--- src/rtl/icap_pkg.sv ---
// rtl/icap_pkg.sv - ICAP command words, FSM state encoding and warm-boot word list
package icap_pkg;

  localparam logic [31:0] DUMMY     = 32'hFFFF_FFFF;
  localparam logic [31:0] SYNC      = 32'hAA99_5566;
  localparam logic [31:0] NOOP      = 32'h2000_0000;
  localparam logic [31:0] WR_WBSTAR = 32'h3002_0001;
  localparam logic [31:0] WR_CMD    = 32'h3000_8001;
  localparam logic [31:0] CMD_IPROG = 32'h0000_000F;

  localparam int BASE_WORDS = 7;
  // Wide enough for BASE_WORDS plus the largest NOOP tail (8), including the final increment.
  localparam int WORD_CNT_W = 4;

  typedef enum logic [2:0] {
    ST_IDLE  = 3'd0,
    ST_SETUP = 3'd1,
    ST_SEND  = 3'd2,
    ST_HOLD  = 3'd3,
    ST_DONE  = 3'd4
  } icap_state_t;

  function automatic logic [31:0] seq_word(input logic [WORD_CNT_W-1:0] idx,
                                           input logic [31:0] addr);
    case (idx)
      4'd0:    seq_word = DUMMY;
      4'd1:    seq_word = SYNC;
      4'd2:    seq_word = NOOP;
      4'd3:    seq_word = WR_WBSTAR;
      4'd4:    seq_word = addr;
      4'd5:    seq_word = WR_CMD;
      4'd6:    seq_word = CMD_IPROG;
      default: seq_word = NOOP;
    endcase
  endfunction

endpackage

--- src/rtl/icap_word_serializer.sv ---
// rtl/icap_word_serializer.sv - picks one ICAP-width beat of a word, MS slice first, optional per-byte bit reversal
module icap_word_serializer
  import icap_pkg::*;
#(
  parameter int ICAP_WIDTH = 32,
  parameter bit BIT_SWAP   = 1'b1
) (
  input  logic [31:0] word,
  input  logic [1:0]  beat,
  output logic [31:0] data
);

  localparam int K = 32 / ICAP_WIDTH;
  localparam logic [31:0] MASK = (ICAP_WIDTH == 32) ? 32'hFFFF_FFFF
                                                    : ((32'd1 << ICAP_WIDTH) - 32'd1);

  logic [31:0] slice;

  always_comb begin
    slice = '0;
    for (int b = 0; b < K; b++) begin
      if (beat == 2'(b)) slice = (word >> (ICAP_WIDTH * (K - 1 - b))) & MASK;
    end
  end

  // Unused upper bytes are zero, so reversing all four bytes leaves them zero.
  always_comb begin
    data = slice;
    if (BIT_SWAP) begin
      for (int k = 0; k < 4; k++) begin
        for (int j = 0; j < 8; j++) data[8*k+j] = slice[8*k+7-j];
      end
    end
  end

endmodule

--- src/rtl/icape2_model.sv ---
// rtl/icape2_model.sv - behavioural stand-in for the ICAPE2 configuration port primitive
module ICAPE2 #(
  parameter logic [31:0] DEVICE_ID  = 32'h0362_D093,
  parameter string       ICAP_WIDTH = "X32"
) (
  input  logic        CLK,
  input  logic        CSIB,
  input  logic        RDWRB,
  input  logic [31:0] I,
  output logic [31:0] O
);

  localparam logic [31:0] O_MASK = (ICAP_WIDTH == "X8")  ? 32'h0000_00FF :
                                   (ICAP_WIDTH == "X16") ? 32'h0000_FFFF : 32'hFFFF_FFFF;

  logic [31:0] last_word;

  always_ff @(posedge CLK) begin
    if (!CSIB && !RDWRB) last_word <= I;
    O <= (RDWRB ? DEVICE_ID : last_word) & O_MASK;
  end

endmodule

--- src/rtl/icap_multiboot_ctrl.sv ---
// rtl/icap_multiboot_ctrl.sv - issues the WBSTAR + IPROG warm-boot sequence through ICAPE2
module icap_multiboot_ctrl
  import icap_pkg::*;
#(
  parameter int          ICAP_WIDTH   = 32,
  parameter logic [31:0] DEFAULT_ADDR = 32'h0007_D000,
  parameter int          NOOP_TAIL    = 1,
  parameter bit          BIT_SWAP     = 1'b1,
  parameter logic [31:0] DEVICE_ID    = 32'h0362_D093
) (
  input  logic        sclk,
  input  logic        rst,
  input  logic        start,
  input  logic [31:0] boot_addr,
  input  logic        use_default,
  output logic        busy,
  output logic        done,
  output logic        start_ignored,
  output logic        icap_csib,
  output logic        icap_rdwrb,
  output logic [31:0] icap_i
);

  localparam int K      = 32 / ICAP_WIDTH;
  localparam int NWORDS = BASE_WORDS + NOOP_TAIL;
  localparam logic [WORD_CNT_W-1:0] LAST_WORD = WORD_CNT_W'(NWORDS - 1);
  localparam logic [1:0]            LAST_BEAT = 2'(K - 1);

  icap_state_t            state, state_nxt;
  logic [WORD_CNT_W-1:0]  word_cnt;
  logic [1:0]             beat_cnt;
  logic [31:0]            addr_q;
  logic [31:0]            ser_data;
  logic                   last_beat;

  assign last_beat = (beat_cnt == LAST_BEAT) && (word_cnt == LAST_WORD);

  icap_word_serializer #(
    .ICAP_WIDTH (ICAP_WIDTH),
    .BIT_SWAP   (BIT_SWAP)
  ) u_ser (
    .word (seq_word(word_cnt, addr_q)),
    .beat (beat_cnt),
    .data (ser_data)
  );

  always_ff @(posedge sclk) begin
    if (rst) begin
      state    <= ST_IDLE;
      word_cnt <= '0;
      beat_cnt <= '0;
      addr_q   <= '0;
    end else begin
      state <= state_nxt;
      if (state == ST_IDLE && start) addr_q <= use_default ? DEFAULT_ADDR : boot_addr;
      if (state == ST_SEND) begin
        if (beat_cnt == LAST_BEAT) begin
          beat_cnt <= '0;
          word_cnt <= word_cnt + 1'b1;
        end else begin
          beat_cnt <= beat_cnt + 1'b1;
        end
      end else begin
        beat_cnt <= '0;
        word_cnt <= '0;
      end
    end
  end

  // rdwrb only moves in cycles where csib is high (SETUP, HOLD, DONE, IDLE).
  always_comb begin
    state_nxt  = state;
    busy       = 1'b1;
    done       = 1'b0;
    icap_csib  = 1'b1;
    icap_rdwrb = 1'b0;
    icap_i     = '0;
    case (state)
      ST_IDLE: begin
        busy       = 1'b0;
        icap_rdwrb = 1'b1;
        if (start) state_nxt = ST_SETUP;
      end
      ST_SETUP: state_nxt = ST_SEND;
      ST_SEND: begin
        icap_csib = 1'b0;
        icap_i    = ser_data;
        if (last_beat) state_nxt = ST_HOLD;
      end
      ST_HOLD: state_nxt = ST_DONE;
      ST_DONE: begin
        icap_rdwrb = 1'b1;
        done       = 1'b1;
        state_nxt  = ST_IDLE;
      end
      default: begin
        busy       = 1'b0;
        icap_rdwrb = 1'b1;
        state_nxt  = ST_IDLE;
      end
    endcase
    start_ignored = start & busy & ~rst;
  end

  logic [31:0] icap_o;
  logic        unused_icap_o;
  assign unused_icap_o = ^icap_o;

  if (ICAP_WIDTH == 8) begin : g_icap_x8
    ICAPE2 #(.DEVICE_ID(DEVICE_ID), .ICAP_WIDTH("X8")) u_icap (
      .CLK(sclk), .CSIB(icap_csib), .RDWRB(icap_rdwrb), .I(icap_i), .O(icap_o));
  end else if (ICAP_WIDTH == 16) begin : g_icap_x16
    ICAPE2 #(.DEVICE_ID(DEVICE_ID), .ICAP_WIDTH("X16")) u_icap (
      .CLK(sclk), .CSIB(icap_csib), .RDWRB(icap_rdwrb), .I(icap_i), .O(icap_o));
  end else begin : g_icap_x32
    ICAPE2 #(.DEVICE_ID(DEVICE_ID), .ICAP_WIDTH("X32")) u_icap (
      .CLK(sclk), .CSIB(icap_csib), .RDWRB(icap_rdwrb), .I(icap_i), .O(icap_o));
  end

endmodule

--- config.mk ---
export PLATFORM = ihp-sg13g2
export DESIGN_NAME = icap_multiboot_ctrl
export DESIGN_NICKNAME = d
export VERILOG_FILES = /design/src/rtl/icap_pkg.sv /design/src/rtl/icap_word_serializer.sv /design/src/rtl/icape2_model.sv /design/src/rtl/icap_multiboot_ctrl.sv
export SDC_FILE = /design/constraint.sdc
export NUM_CORES = 1
export LEC_CHECK = 0
export BUFFER_PORTS_ARGS = -buffer_cell sg13g2_buf_2
export CELL_PAD_IN_SITES_DETAIL_PLACEMENT = 1
export CELL_PAD_IN_SITES_GLOBAL_PLACEMENT = 1
export CORE_ASPECT_RATIO = 1.75
export CORE_UTILIZATION = 44
export DETAILED_ROUTE_END_ITERATION = 10
export GPL_TIMING_DRIVEN = 0
export PLACE_DENSITY = 0.84
export SETUP_SLACK_MARGIN = 0.05
export SYNTH_ARGS = -nofsm -noshare
export SYNTH_HDL_FRONTEND = slang
export SYNTH_SLANG_ARGS = --single-unit
--- constraint.sdc ---
create_clock -name sclk -period 2.5 [get_ports sclk]
set_input_delay 0.5 -clock sclk [delete_from_list [all_inputs] [get_ports sclk]]
set_output_delay 0.5 -clock sclk [all_outputs]
set_load 0.03 [all_outputs]
==> results, run 1 <==
- The flow ran to the end, and the final reports show no timing, DRC or antenna violations.
- The number of antenna diodes in the final layout is 0.
- TritonCTS built the clock tree.
- The register-to-register setup slack is 1000 ps.
- A synthesized cell averages 14.88 um2.
- The region available for standard cell placement spans roughly 9600 um2.
- The share of synthesized area in the top cell type comes to a little under half.
- The final weighted congestion in routability-driven placement is approximately 0.49.
- The post-synthesis instance total is slightly below 300.
- For this run, design rule violations remaining after detail routing come to 0.
- For the pin with the worst max-slew slack, the measured transition is approximately 400 ps.
- The max-fanout violation count was 0.
- The worst path in the final design needs a cycle of approximately 2100 ps, including I/O delays and setup.
- In this run, synthesis produced a sequential element count of between 40 and 50.
- The beginning of the worst register-to-register path is state[2]$_SDFFE_PP0P_.
- The peak supply drop is 0.003488 V.
- The post-synthesis instance area is around 4300 um2.
- The initialized floorplan defines 34 standard-cell rows.
- The worst setup path is launched from a flip-flop.
- The clock network latency to the later pin of the worst-skew pair is 230 ps.
- The buffer type at the clock tree root is sg13g2_buf_4.
- The TritonCTS buffer count is 9.
- The number of gates resized after CTS was 0.
- The final wirelength is ~11 mm.
- The via total after detailed routing is 2415.
- In the final layout, the share of cells above drive strength 1 is a little over a fifth.
- The critical register-to-register path endpoint is addr_q[13]$_SDFFE_PP0P_.
- The critical path starts at state[2]$_SDFFE_PP0P_.
- The clock tree synthesis step divided the H-tree into 3 levels.
- Yosys instantiated no cell more often than sg13g2_a21oi_1.
- The min-delay analysis places its worst path in the category flip-flop to flip-flop.
- The horizontal die dimension is about 110 um.
- The clock skew is roughly 4.3 ps.
- The buffer count from post-CTS setup fixing is 0.
- The sum of negative setup slack is 0 ps.
- The CTS sink count is between 40 and 50.
- In this run the worst path has a maximum fanout of 8.
- The utilization after layout is approximately three fifths.
- The total I/O pin count is 73.
- In this run the power density over the cells is roughly 270 nW/um2.
- Clock-pin slew was measured on the worst setup and hold paths at approximately 50 ps.
- The hold buffer count at cts is 0.
- The first global-routing pass estimated between 15 and 20 mm of wire.
- The number of global-route vias before repair came to 2497.
- The vias per cell is 5.489.
- The number of failing setup endpoints in the final timing report is 0.
- The first detailed-routing pass took 4 iterations.
- The number of hold-slack violations in the final timing report is 0.
- The die area is ~18000 um2.
- The highest attainable clock frequency is between 0.4 and 0.5 GHz.
- The most used flip-flop cell after synthesis is sg13g2_dfrbpq_1.
- The largest buffer count on any clock path is 2.
- For this run, the total global-route usage over all layers was measured as 8.879%.
- In this run the static leakage power is 224.0 nW.
- The residual overflow from global routing is 0.
- The wire-length estimate of the detail-placed layout is just over 9 mm.
- The initial antenna violation count was 0.
- The number of maximum-capacitance constraint violations is 0.
- The most critical setup path has its endpoint at icap_i[11].
- The critical setup path kind is flip-flop to output port.
- Setup repair after global routing left no endpoint under its margin.
- After synthesis, the cell types taking the most area are sg13g2_dfrbpq_1 (47%), sg13g2_a21oi_1 (11%), sg13g2_nand2_1 (8.7%).
- The sequential element share of the synthesized area is between 40% and 50%.
- In the final design database the tool counted around 470 nets.
- Data on the critical path is required at its endpoint by roughly 2000 ps.
- The average wire per cell in the routed design is ~25 um.
- The worst path uses between 80% and 90% of the clock period.
- The arrival time of data at the critical path endpoint is around 1600 ps.
- The largest total area in the synthesized netlist belongs to sg13g2_dfrbpq_1.
- Counting instances in the post-synthesis netlist gives the leading cell types as sg13g2_a21oi_1 (53), sg13g2_nand2_1 (52), sg13g2_dfrbpq_1 (41), sg13g2_nand3b_1 (28), sg13g2_nor2_1 (21).
- The area growth from synthesis to layout is 29.42%.
- The number of buffers inserted by port buffering is 71.
- The distinct cell type count of the synthesized netlist is 28.
- The overall die height is 166.0 um.
- The element type at the critical path end is an output port.
- The depth of the worst register-to-register path is 7.
- The number of tapcells is 0.
- The headroom to the max-slew limit is a little over four fifths.
- The count of nets left with antenna violations after detail routing is 0.
- The number of warning messages in the yosys log is 1.
- The max-slew violation count is 0.
- The initial core utilization is between 40% and 50%.
- The detailed router finished its first iteration with 108 violations.
- Entering global routing, the biggest net connects 9 pins.
==> layer usage <==
metal | vias to the layer above | track usage (%) | wire [um]
Metal5 | - | 0 | 7
Metal2 | 1096 | 27.00 | 6904
Metal1 | 1259 | - | -
Metal3 | 58 | 10.35 | 3821
Metal4 | 2 | 0.4161 | 400
==> stage by stage <==
| stage | power (W) | setup WS, ps | hold slack [ps] | area, um2 | std cells |
|---|---|---|---|---|---|
| floorplan | 0.001106 | 902.0 | 269.8 | 4607 | 330 |
| global placement | 0.001196 | 844.8 | 281.3 | 5251 | 401 |
| detailed placement | 0.001213 | 693.3 | 288.1 | 5418 | 424 |
| CTS | 0.001516 | 419.4 | 300.7 | 5587 | 440 |
| global route | 0.001569 | 293.7 | 317.0 | 5587 | 440 |
| finish | 0.001504 | 413.3 | 296.0 | 5587 | 440 |
==> where the power goes <==
part	internal, W	total [W]	switching [W]
clock network	0.000141	0.000303	0.000163
logic	0.000100	0.000261	0.000160
registers	0.000926	0.000940	0.0000139
==> critical path, cell delays in order, from the launching register on <==
cell and delay (ps):
sg13g2_dfrbpq_1 190, sg13g2_buf_8 70, sg13g2_buf_1 160, sg13g2_nand3b_1 120, sg13g2_buf_2 90, sg13g2_buf_1 170, sg13g2_buf_1 150, sg13g2_buf_1 180
sg13g2_a21oi_1 70, sg13g2_buf_2 130
==> worst min path at each step <==
stage,startpoint,endpoint,slack [ps],depth (start not counted)
5_1_grt,addr_q[22]$_SDFFE_PP0P_,addr_q[22]$_SDFFE_PP0P_,320,2
3_5_place_dp,addr_q[26]$_SDFFE_PP0P_,addr_q[26]$_SDFFE_PP0P_,290,2
3_3_place_gp,beat_cnt[0]$_SDFF_PP0_,beat_cnt[0]$_SDFF_PP0_,280,1
6_report,addr_q[28]$_SDFFE_PP0P_,addr_q[28]$_SDFFE_PP0P_,300,2
2_1_floorplan,beat_cnt[0]$_SDFF_PP0_,beat_cnt[0]$_SDFF_PP0_,270,1
4_1_cts,addr_q[26]$_SDFFE_PP0P_,addr_q[26]$_SDFFE_PP0P_,300,2
==> area by class of cell <==
type / count / area [um2]
fill: 715 / 3975
sequential: 41 / 2009
multi-input combinational: 214 / 1987
timing repair buffer: 94 / 811.0
tie: 41 / 297.6
buffer: 28 / 281.2
clock buffer: 9 / 130.6
clock inverter: 7 / 38.10
inverter: 6 / 32.66
==> cells in the final DEF, fill, tap and decap left out, drive strengths merged <==
cell type / instances
nand3b: 28
o21ai: 7
buf: 131
inv: 13
xor2: 3
a21oi: 53
nor3: 20
nand3: 1
nor2b: 5
a22oi: 1
nand2b: 5
nand4: 1
nor4: 3
or3: 1
or2: 3
nor2: 22
xnor2: 4
tiehi: 41
and2: 4
nand2: 52
and3: 1
dfrbpq: 41
==> cells by family (layout without fill, tap and decap cells) <==
family	after synthesis	count (layout)	synth area share [%]
AOI/OAI and AO/OA	61	61	12.86
xor gates and xnor gates	7	7	2.354
buffers and inverters	34	144	7.272
DFF	41	41	46.53
other	1	41	0.1681
and+or+nand+nor	146	146	30.81
==> flip-flops by register name (all words and copies together) (netlist names) <==
signal / cells
addr_q: 32
beat_cnt: 2
state: 3
word_cnt: 4
Note: power is estimated with default switching activity, not from simulation.
==> inputs of run 2 (changes only) <==
Settings changed: CORE_UTILIZATION 44 to 37, PLACE_DENSITY 0.84 to 0.75.
Clock period 2.5 ns to 1.9 ns, I/O delays scaled along.
==> run 2 against run 1 <==
Net effect: setup slack worse by 270 ps; first-iteration DRC count up 3.7%; clock skew down 1.4 ps; sequential share of layout area down 0.68 points; clock-buffer cell count unchanged; wire length up 3.8%; sequential cell count unchanged; non-clock buffer count up 1; register-to-register slack worse by 540 ps; cell count up 0.23%; die area up 14%; design area up 2.0%; critical path type unchanged.
==> results, run 2 (synthesized netlist as in run 1, its figures left out) <==
- Entering global routing, the biggest net connects 9 pins.
- The total non-filler cell area in the finished layout is between 5000 and 6000 um2.
- The residual overflow from global routing is 0.
- The register containing the most flip-flops in the final layout is addr_q.
- During tapcell insertion the tool placed 0 well taps.
- The run finished with clean final reports.
- The filler-free cell count of the finished design is roughly 440.
- IR analysis of the VDD net gives a maximum drop of roughly 0.0053 V.
- Summed over all nets, the half-perimeter wirelength after detailed placement is 9.549 mm.
- Leaving out fill and tap cells, the most frequent cells in the layout are sg13g2_buf_2 (84), sg13g2_a21oi_1 (53), sg13g2_nand2_1 (52), sg13g2_tiehi (41), sg13g2_dfrbpq_1 (40).
- The initial antenna violation count is 0.
- The tool flagged a number of max-cap violations equal to 0.
- The overall die height is around 180 um.
- The number of hold-slack violations in the final timing report is 0.
- CTS saw just over 40 sinks.
- The floorplan has 37 rows.
- The largest registers in the layout are addr_q (32), word_cnt (4), state (3).
- The hold buffer count at cts is 0.
- The count of nets left with antenna violations after detail routing is 0.
- The number of fill cells is approximately 860.
- The first routing iteration left approximately 110 violations.
- Setup repair after global routing could not meet its margin everywhere.
- The average wire per cell in the routed design is ~26 um.
- The highest net fanout along the worst path is 8.
- The element type at the critical path end is an output port.
- The part of the power in registers is between 50% and 60%.
- Of the total power, combinational logic draws approximately 16%.
- The leakage power of the design is approximately 330 nW.
- The leading cell type in the layout, fill and taps excluded is sg13g2_buf_2.
- The largest buffer count on any clock path is 2.
- The total net switching power is around 0.00047 W.
- Data on the critical path is required at its endpoint by about 1500 ps.
- The ratio of final minimum period to clock period is around 92%.
- Headroom to the max-slew limit came out at around 84%.
- The switching portion of total power is a little over a fifth.
- The worst setup path is launched from a flip-flop.
- 73 I/O pins were placed.
- Measured on the finished design, the core utilization comes to between 50 and 60%.
- Global routing used 24.70% of the available Metal2 tracks.
- The area growth from synthesis to layout is 32.03%.
- The detailed router placed 2372 vias in this run.
- The die area is about 21000 um2.
- The clock network latency to the later pin of the worst-skew pair is ~170 ps.
- The setup path with the least slack is of type flip-flop to output port.
- The core region is approximately 11000 um2.
- The register with the most flip-flops in the layout has 32 of them.
- The first detailed-routing pass ran for 4 iterations.
- The clock skew is 2.898 ps.
- The number of global-route vias before repair is approximately 2500.
- The global routing usage summed across all routing layers is under 10%.
- The final wirelength is between 10 and 15 mm.
- The first global-routing pass estimated between 15 and 20 mm of wire.
- The sum of negative setup slack is 0 ps.
- For this run, the top clock speed supported by timing is between 0.5 and 0.6 GHz.
- The max-slew violation count is 0.
- Port buffering added 71 buffers.
- The TritonCTS buffer count is 9.
- The power density of the placed cells is roughly 380 nW/um2.
- The buffer type at the clock tree root is sg13g2_buf_8.
- Setup violations remaining at the end of the flow were counted as 0.
- The transition time at the pin with the least slew margin is a little over 400 ps.
- The CTS tree is built.
- Global routing consumed, on the Metal3 layer, under 10% of the routing resources.
- The vias per cell is between 5 and 6.
- Global routing consumed, on the Metal4 layer, less than 1% of the routing resources.
- Once the floorplan was initialized, standard cells occupied a little under two fifths of the core.
- The layout net count is 472.
- The min-delay analysis places its worst path in the category flip-flop to flip-flop.
- The clock-pin slew on the worst setup and hold paths is 30 ps.
- The placed cell area is around 5400 um2.
- After detailed placement, the design holds a cell count of approximately 420.
- After detailed routing, the number of remaining DRC violations is 0.
- The clock network fraction of design power is 27.3%.
- The max-fanout violation count is 0.
- The layer flagged by global routing as most heavily used is Metal2.
- At the worst endpoint, the arrival time is 1370 ps.
- The minimum clock period after layout is roughly 1800 ps.
- The final weighted congestion in routability-driven placement is 0.5120.
- Cell internal power was estimated by the tool at between 0.0015 and 0.002 W.
- The count of inserted antenna diode cells is 0.
- In this run the horizontal extent of the chip is between 100 and 150 um.
- The number of H-tree branching levels is 3.
- The layout cell share with drive strength beyond 1 is around a quarter.
[run 2: cell types whose count changed in the layout (fill, tap and decap cells not counted), sizes merged]
cell / change
buf: +1
[run 2: what timing repair did]
item,CTS,global route
pin swaps,1,0
setup buffers,1,0
endpoints found under the setup margin,19,19
resized for setup,4,6
[run 2: final timing paths]
path                                        startpoint                      end  slack, ps  cells past startpoint
worst max-delay path             state[2]$_SDFFE_PP0P_                icap_i[6]        150                      9
worst min-delay path            addr_q[5]$_SDFFE_PP0P_   addr_q[5]$_SDFFE_PP0P_        290                      2
worst max register to register   state[2]$_SDFFE_PP0P_  addr_q[22]$_SDFFE_PP0P_        460                      7
worst min register to register  addr_q[5]$_SDFFE_PP0P_   addr_q[5]$_SDFFE_PP0P_        290                      2
[run 2: through the flow]
stage | power (W) | hold WS, ps | setup slack [ps]
5_1_grt | 0.002284 | 312.5 | 45.07
3_5_place_dp | 0.001601 | 288.0 | 197.9
3_3_place_gp | 0.001577 | 281.8 | 365.4
4_1_cts | 0.002211 | 296.8 | 75.17
2_1_floorplan | 0.001456 | 269.8 | 422.0
6_report | 0.002188 | 294.7 | 146.0
[run 2: worst max-delay path, stage by stage (launching register included)]
cell	delay, ps
sg13g2_dfrbpq_1	180
sg13g2_buf_8	80
sg13g2_buf_2	110
sg13g2_nand3b_1	110
sg13g2_buf_2	100
sg13g2_buf_2	120
sg13g2_or2_1	110
sg13g2_buf_2	110
sg13g2_nor3_1	130
sg13g2_buf_2	150
[run 2: power groups by stage]
stage	Sequential (W)	Combinational, W	Clock (W)
2_1_floorplan	0.00124	0.000211	0
3_3_place_gp	0.00125	0.000327	0
3_5_place_dp	0.00125	0.000348	0
4_1_cts	0.00124	0.000351	0.000618
5_1_grt	0.00124	0.000384	0.000656
6_report	0.00124	0.000349	0.000598
[run 2: routing by layer]
metal / up-vias / routed length [um]
Metal5: - / 34
Metal4: 3 / 519
Metal3: 40 / 3889
Metal2: 1063 / 7113
Metal1: 1266 / -
[run 2: final cells by class]
type | count | area [um2] | share of cell area [%]
Buffer | 28 | 281.2 | 4.935
Clock buffer | 9 | 212.3 | 3.725
Clock inverter | 7 | 38.10 | 0.6686
Inverter | 6 | 32.66 | 0.5731
Multi-Input combinational cell | 214 | 1990 | 34.93
Sequential cell | 41 | 2010 | 35.28
Tie cell | 41 | 297.6 | 5.221
Timing Repair Buffer | 95 | 836.4 | 14.68
==> inputs of run 3 (changes only) <==
Settings changed: CORE_UTILIZATION 37 to 38, REMOVE_ABC_BUFFERS from default to 1, SYNTH_HIERARCHICAL from default to 1.
==> run 3 against run 2 <==
Net effect: non-clock buffer count up 8; first-iteration DRC count grew 87%; sequential share of layout area decreased by 3.4 points; global-route usage grew 0.67 points; area after synthesis is 14% higher; utilization down 0.48 points; hold slack got worse by 2.4 ps; via count increased by 20%; die area is 8.5% higher; synthesized cell count up 17%; critical path type unchanged.
==> results, run 3 <==
- The worst setup path is of the flip-flop to output port kind.
- The register with the most flip-flops in the layout has 32 of them.
- With fillers left out, the area of the finished cells amounts to 6301 um2.
- Summed over all nets, wire length on Metal4 after detailed routing comes to approximately 600 um.
- The average instance in the mapped netlist occupies about 15 um2.
- In the routed design, unresolved DRC markers number 0.
- After synthesis, the most frequently instantiated cells are sg13g2_and2_1 (68), sg13g2_a21oi_1 (42), sg13g2_dfrbpq_1 (41), sg13g2_o21ai_1 (33), sg13g2_nand4_1 (27).
- The library cell used most frequently in the layout, excluding fill and tap cells, is sg13g2_buf_2.
- The number of hold-slack violations in the final timing report is 0.
- The peak supply drop is 0.007594 V.
- Dividing the detail-routed wire length by the instance count gives approximately 28 um.
- The floorplan has 39 rows.
- TritonCTS built the clock tree.
- Setup violations remaining at the end of the flow were counted as 0.
- The required time of the critical path is approximately 1500 ps.
- The maximum number of pins on one net before global-route repair is 9.
- The leakage power of the design is 380.7 nW.
- The class of the most critical hold timing path is flip-flop to flip-flop.
- The clock reaches the later pin of the worst-skew pair after around 180 ps.
- The initial antenna violation count is 0.
- After synthesis, the largest family of logic cells by area is simple AND/OR/NAND/NOR gates.
- The flip-flop and latch area is ~2000 um2.
- The highest net fanout along the worst path is 8.
- The area share of the largest cell type after synthesis is between 40 and 50%.
- The worst setup path is launched from a flip-flop.
- In the final routing, the length of wire on Metal2 measures ~8.2 mm.
- STA classifies the critical path endpoint as an output port.
- The minimum clock period after layout is ~1700 ps.
- The sequential element share of the synthesized area is between 40% and 50%.
- Synthesis produced roughly 340 cells.
- The CTS sink count is between 40 and 50.
- Input and output buffers added on the ports amount to between 70 and 80.
- The die covers about 23000 um2.
- In this run the standard cell core region covers roughly 13000 um2.
- The area of combinational cells with multiple inputs is approximately 2500 um2.
- The routed design has between 10 and 15 mm of wire.
- In the final layout, the registers with the most flip-flops are addr_q (32), word_cnt (4), state (3).
- The netlist uses 30 different library cells.
- After the first detailed-routing iteration, the DRC count stood at between 200 and 250.
- The initial utilization of the core area, before any placement, comes to between 30% and 40%.
- The run finished with clean final reports.
- Setup repair after global routing left no endpoint under its margin.
- The fraction of synthesized cell area in xor and xnor cells is under 10%.
- The max-fanout violation count is 0.
- Using the TritonRoute via totals, the vias-per-cell ratio works out to 5.794.
- After synthesis, the cell types taking the most area are sg13g2_dfrbpq_1 (41%), sg13g2_and2_1 (12%), sg13g2_a21oi_1 (7.7%).
- The register containing the most flip-flops in the final layout is addr_q.
- The simple-gate share of the synthesized area is between 20% and 30%.
- The count of nets left with antenna violations once routing finished came out at 0.
- The worst path uses 91.84% of the clock period.
- In this run the count of I/O pins placed on the die edge is 73.
- The number of H-tree branching levels is 3.
- The biggest area contributor in the post-synthesis netlist is sg13g2_dfrbpq_1.
- Summing every instance area after synthesis gives ~4900 um2.
- The most instantiated flip-flop cell in the synthesis netlist is sg13g2_dfrbpq_1.
- The clock passes through at most 2 buffers.
- In the final timing run, aggregate negative setup slack is 0 ps.
- For the pin with the worst max-slew slack, the measured transition is 219.9 ps.
- The number of global-route vias before repair is between 2000 and 3000.
- The cell with the most instances after synthesis is sg13g2_and2_1.
- The synthesis-stage register bit count is between 40 and 50.
- The power density of the placed cells is roughly 340 nW/um2.
- The worst-case setup slack after placement is -97.43 ps.
- After synthesis, the share of cell area in mux cells is 0.3674%.
- The max-slew violation count came to 0.
- The final weighted congestion in routability-driven placement is 0.4900.
- Once placement finished, the instance area stood at 5908 um2.
- The placed wire-length estimate after detailed placement is approximately 11 mm.
- Clock tree synthesis selected as its root buffer the cell sg13g2_buf_8.
- The final route contains 2845 vias.
- The global routing usage summed across all routing layers is approximately 8.7%.
- The highest attainable clock frequency is roughly 0.57 GHz.
- The arrival time of data at the critical path endpoint is about 1400 ps.
- The number of clock buffers added by TritonCTS is 9.
- The filler-free cell count of the finished design is 491.
- The clock-pin slew on the worst setup and hold paths is 30 ps.
- For the final database, setup skew stands at approximately 2.7 ps.
- The residual overflow from global routing is 0.
- The number of maximum-capacitance constraint violations is 0.
- The library cells used most frequently in the layout, excluding fill and tap cells, are sg13g2_buf_2 (77), sg13g2_and2_1 (67), sg13g2_buf_1 (46), sg13g2_a21oi_1 (42), sg13g2_tiehi (41).
- The number of iterations in the first detailed-routing pass is 4.
- The layout cell share with drive strength beyond 1 is between 20% and 30%.
- The horizontal die dimension is 121.2 um.
- The total power is approximately 0.0022 W.
- The instance count after placement with tap cells included is 470.
- Counting the fill cells in the layout gives approximately 950.
- The headroom to the max-slew limit is 91.23%.
- The number of warning messages in the yosys log is 4.
- The overall die height is between 150 and 200 um.
- The first global-routing pass estimated 21.14 mm of wire.
- The area growth from synthesis to layout is 27.59%.
- The routed wire length on Metal3 is slightly above 5 mm.
- The layout net count is about 520.
- The repair_antennas step left the layout with diodes totalling 0.
- The compound-gate portion of the synthesized area is about a fifth.
- Across the placement rows, the number of tap cells is 0.
- The final critical-path setup slack is ~150 ps.
run 3: cell count changes after synthesis, moves of 5 or more:
cell             before  now
sg13g2_and2_1         4   68
sg13g2_nand2_1       52    3
sg13g2_nand3b_1      28    0
sg13g2_nand4_1        1   27
sg13g2_o21ai_1        7   33
sg13g2_a21o_1         0   24
sg13g2_nor2_1        21    5
sg13g2_a21oi_1       53   42
sg13g2_nand2b_1       5   12
sg13g2_nor3_1        19   12
sg13g2_nor4_1         2    7
run 3: logic make-up (layout without fill, tap and decap cells):
group / Yosys count / in the layout
other: 1 / 41
buffers and inverters: 41 / 153
muxes: 1 / 1
xor gates and xnor gates: 4 / 4
AOI/OAI and AO/OA: 99 / 99
DFF: 41 / 41
and+or+nand+nor: 152 / 152
run 3: per-layer routing:
layer | up-vias | global-route usage, % | part of all wire (%)
Metal5 | - | 0 | 0
Metal4 | 0 | 0.1224 | 4.4
Metal3 | 64 | 11.71 | 37
Metal2 | 1303 | 24.20 | 58
Metal1 | 1478 | - | -
run 3: worst max-delay path: stages, from the launching register on:
cell and delay [ps]:
sg13g2_dfrbpq_1 190, sg13g2_buf_4 110, sg13g2_nand2b_2 120, sg13g2_nor3_2 120, sg13g2_buf_8 110, sg13g2_buf_4 110, sg13g2_a21o_1 120, sg13g2_and2_1 100
sg13g2_and2_1 90, sg13g2_buf_2 120
run 3: final timing paths:
path	from	to	slack [ps]	cells past startpoint
worst max-delay path	word_cnt[0]$_SDFFE_PP0P_	icap_i[11]	150	9
worst min-delay path	addr_q[14]$_SDFFE_PP0P_	addr_q[14]$_SDFFE_PP0P_	290	2
worst max register to register	state[1]$_SDFFE_PP0P_	addr_q[23]$_SDFFE_PP0P_	560	6
worst min register to register	addr_q[14]$_SDFFE_PP0P_	addr_q[14]$_SDFFE_PP0P_	290	2
run 3: per-stage QoR:
step           hold WS (ps)  utilization [%]
6_report              292.3            49.75
5_1_grt               312.4            49.75
4_1_cts               293.0            48.89
3_5_place_dp          285.1            46.64
3_3_place_gp          280.6            43.55
2_1_floorplan         266.6                -
run 3: power by group:
part	switching (W)	internal, W
sequential	0.0000145	0.00122
combinational	0.000205	0.000121
clock	0.000248	0.000359
total	0.000468	0.00170
run 3: layout make-up:
type                    count  area share (%)
clock inverters             7          0.6047
tie cells                  41           4.722
flip-flops and latches     41           31.90
multi-input cells         256           40.08
inverters                   6          0.5183
repair buffers            131           18.80
clock buffers               9           3.369
run 3: repair_timing:
action | in CTS | in global routing
resized for setup | 13 | 11
pin swaps | 0 | 2
hold buffers | 0 | 0
setup buffers | 1 | 5
endpoints found under the setup margin | 25 | 24
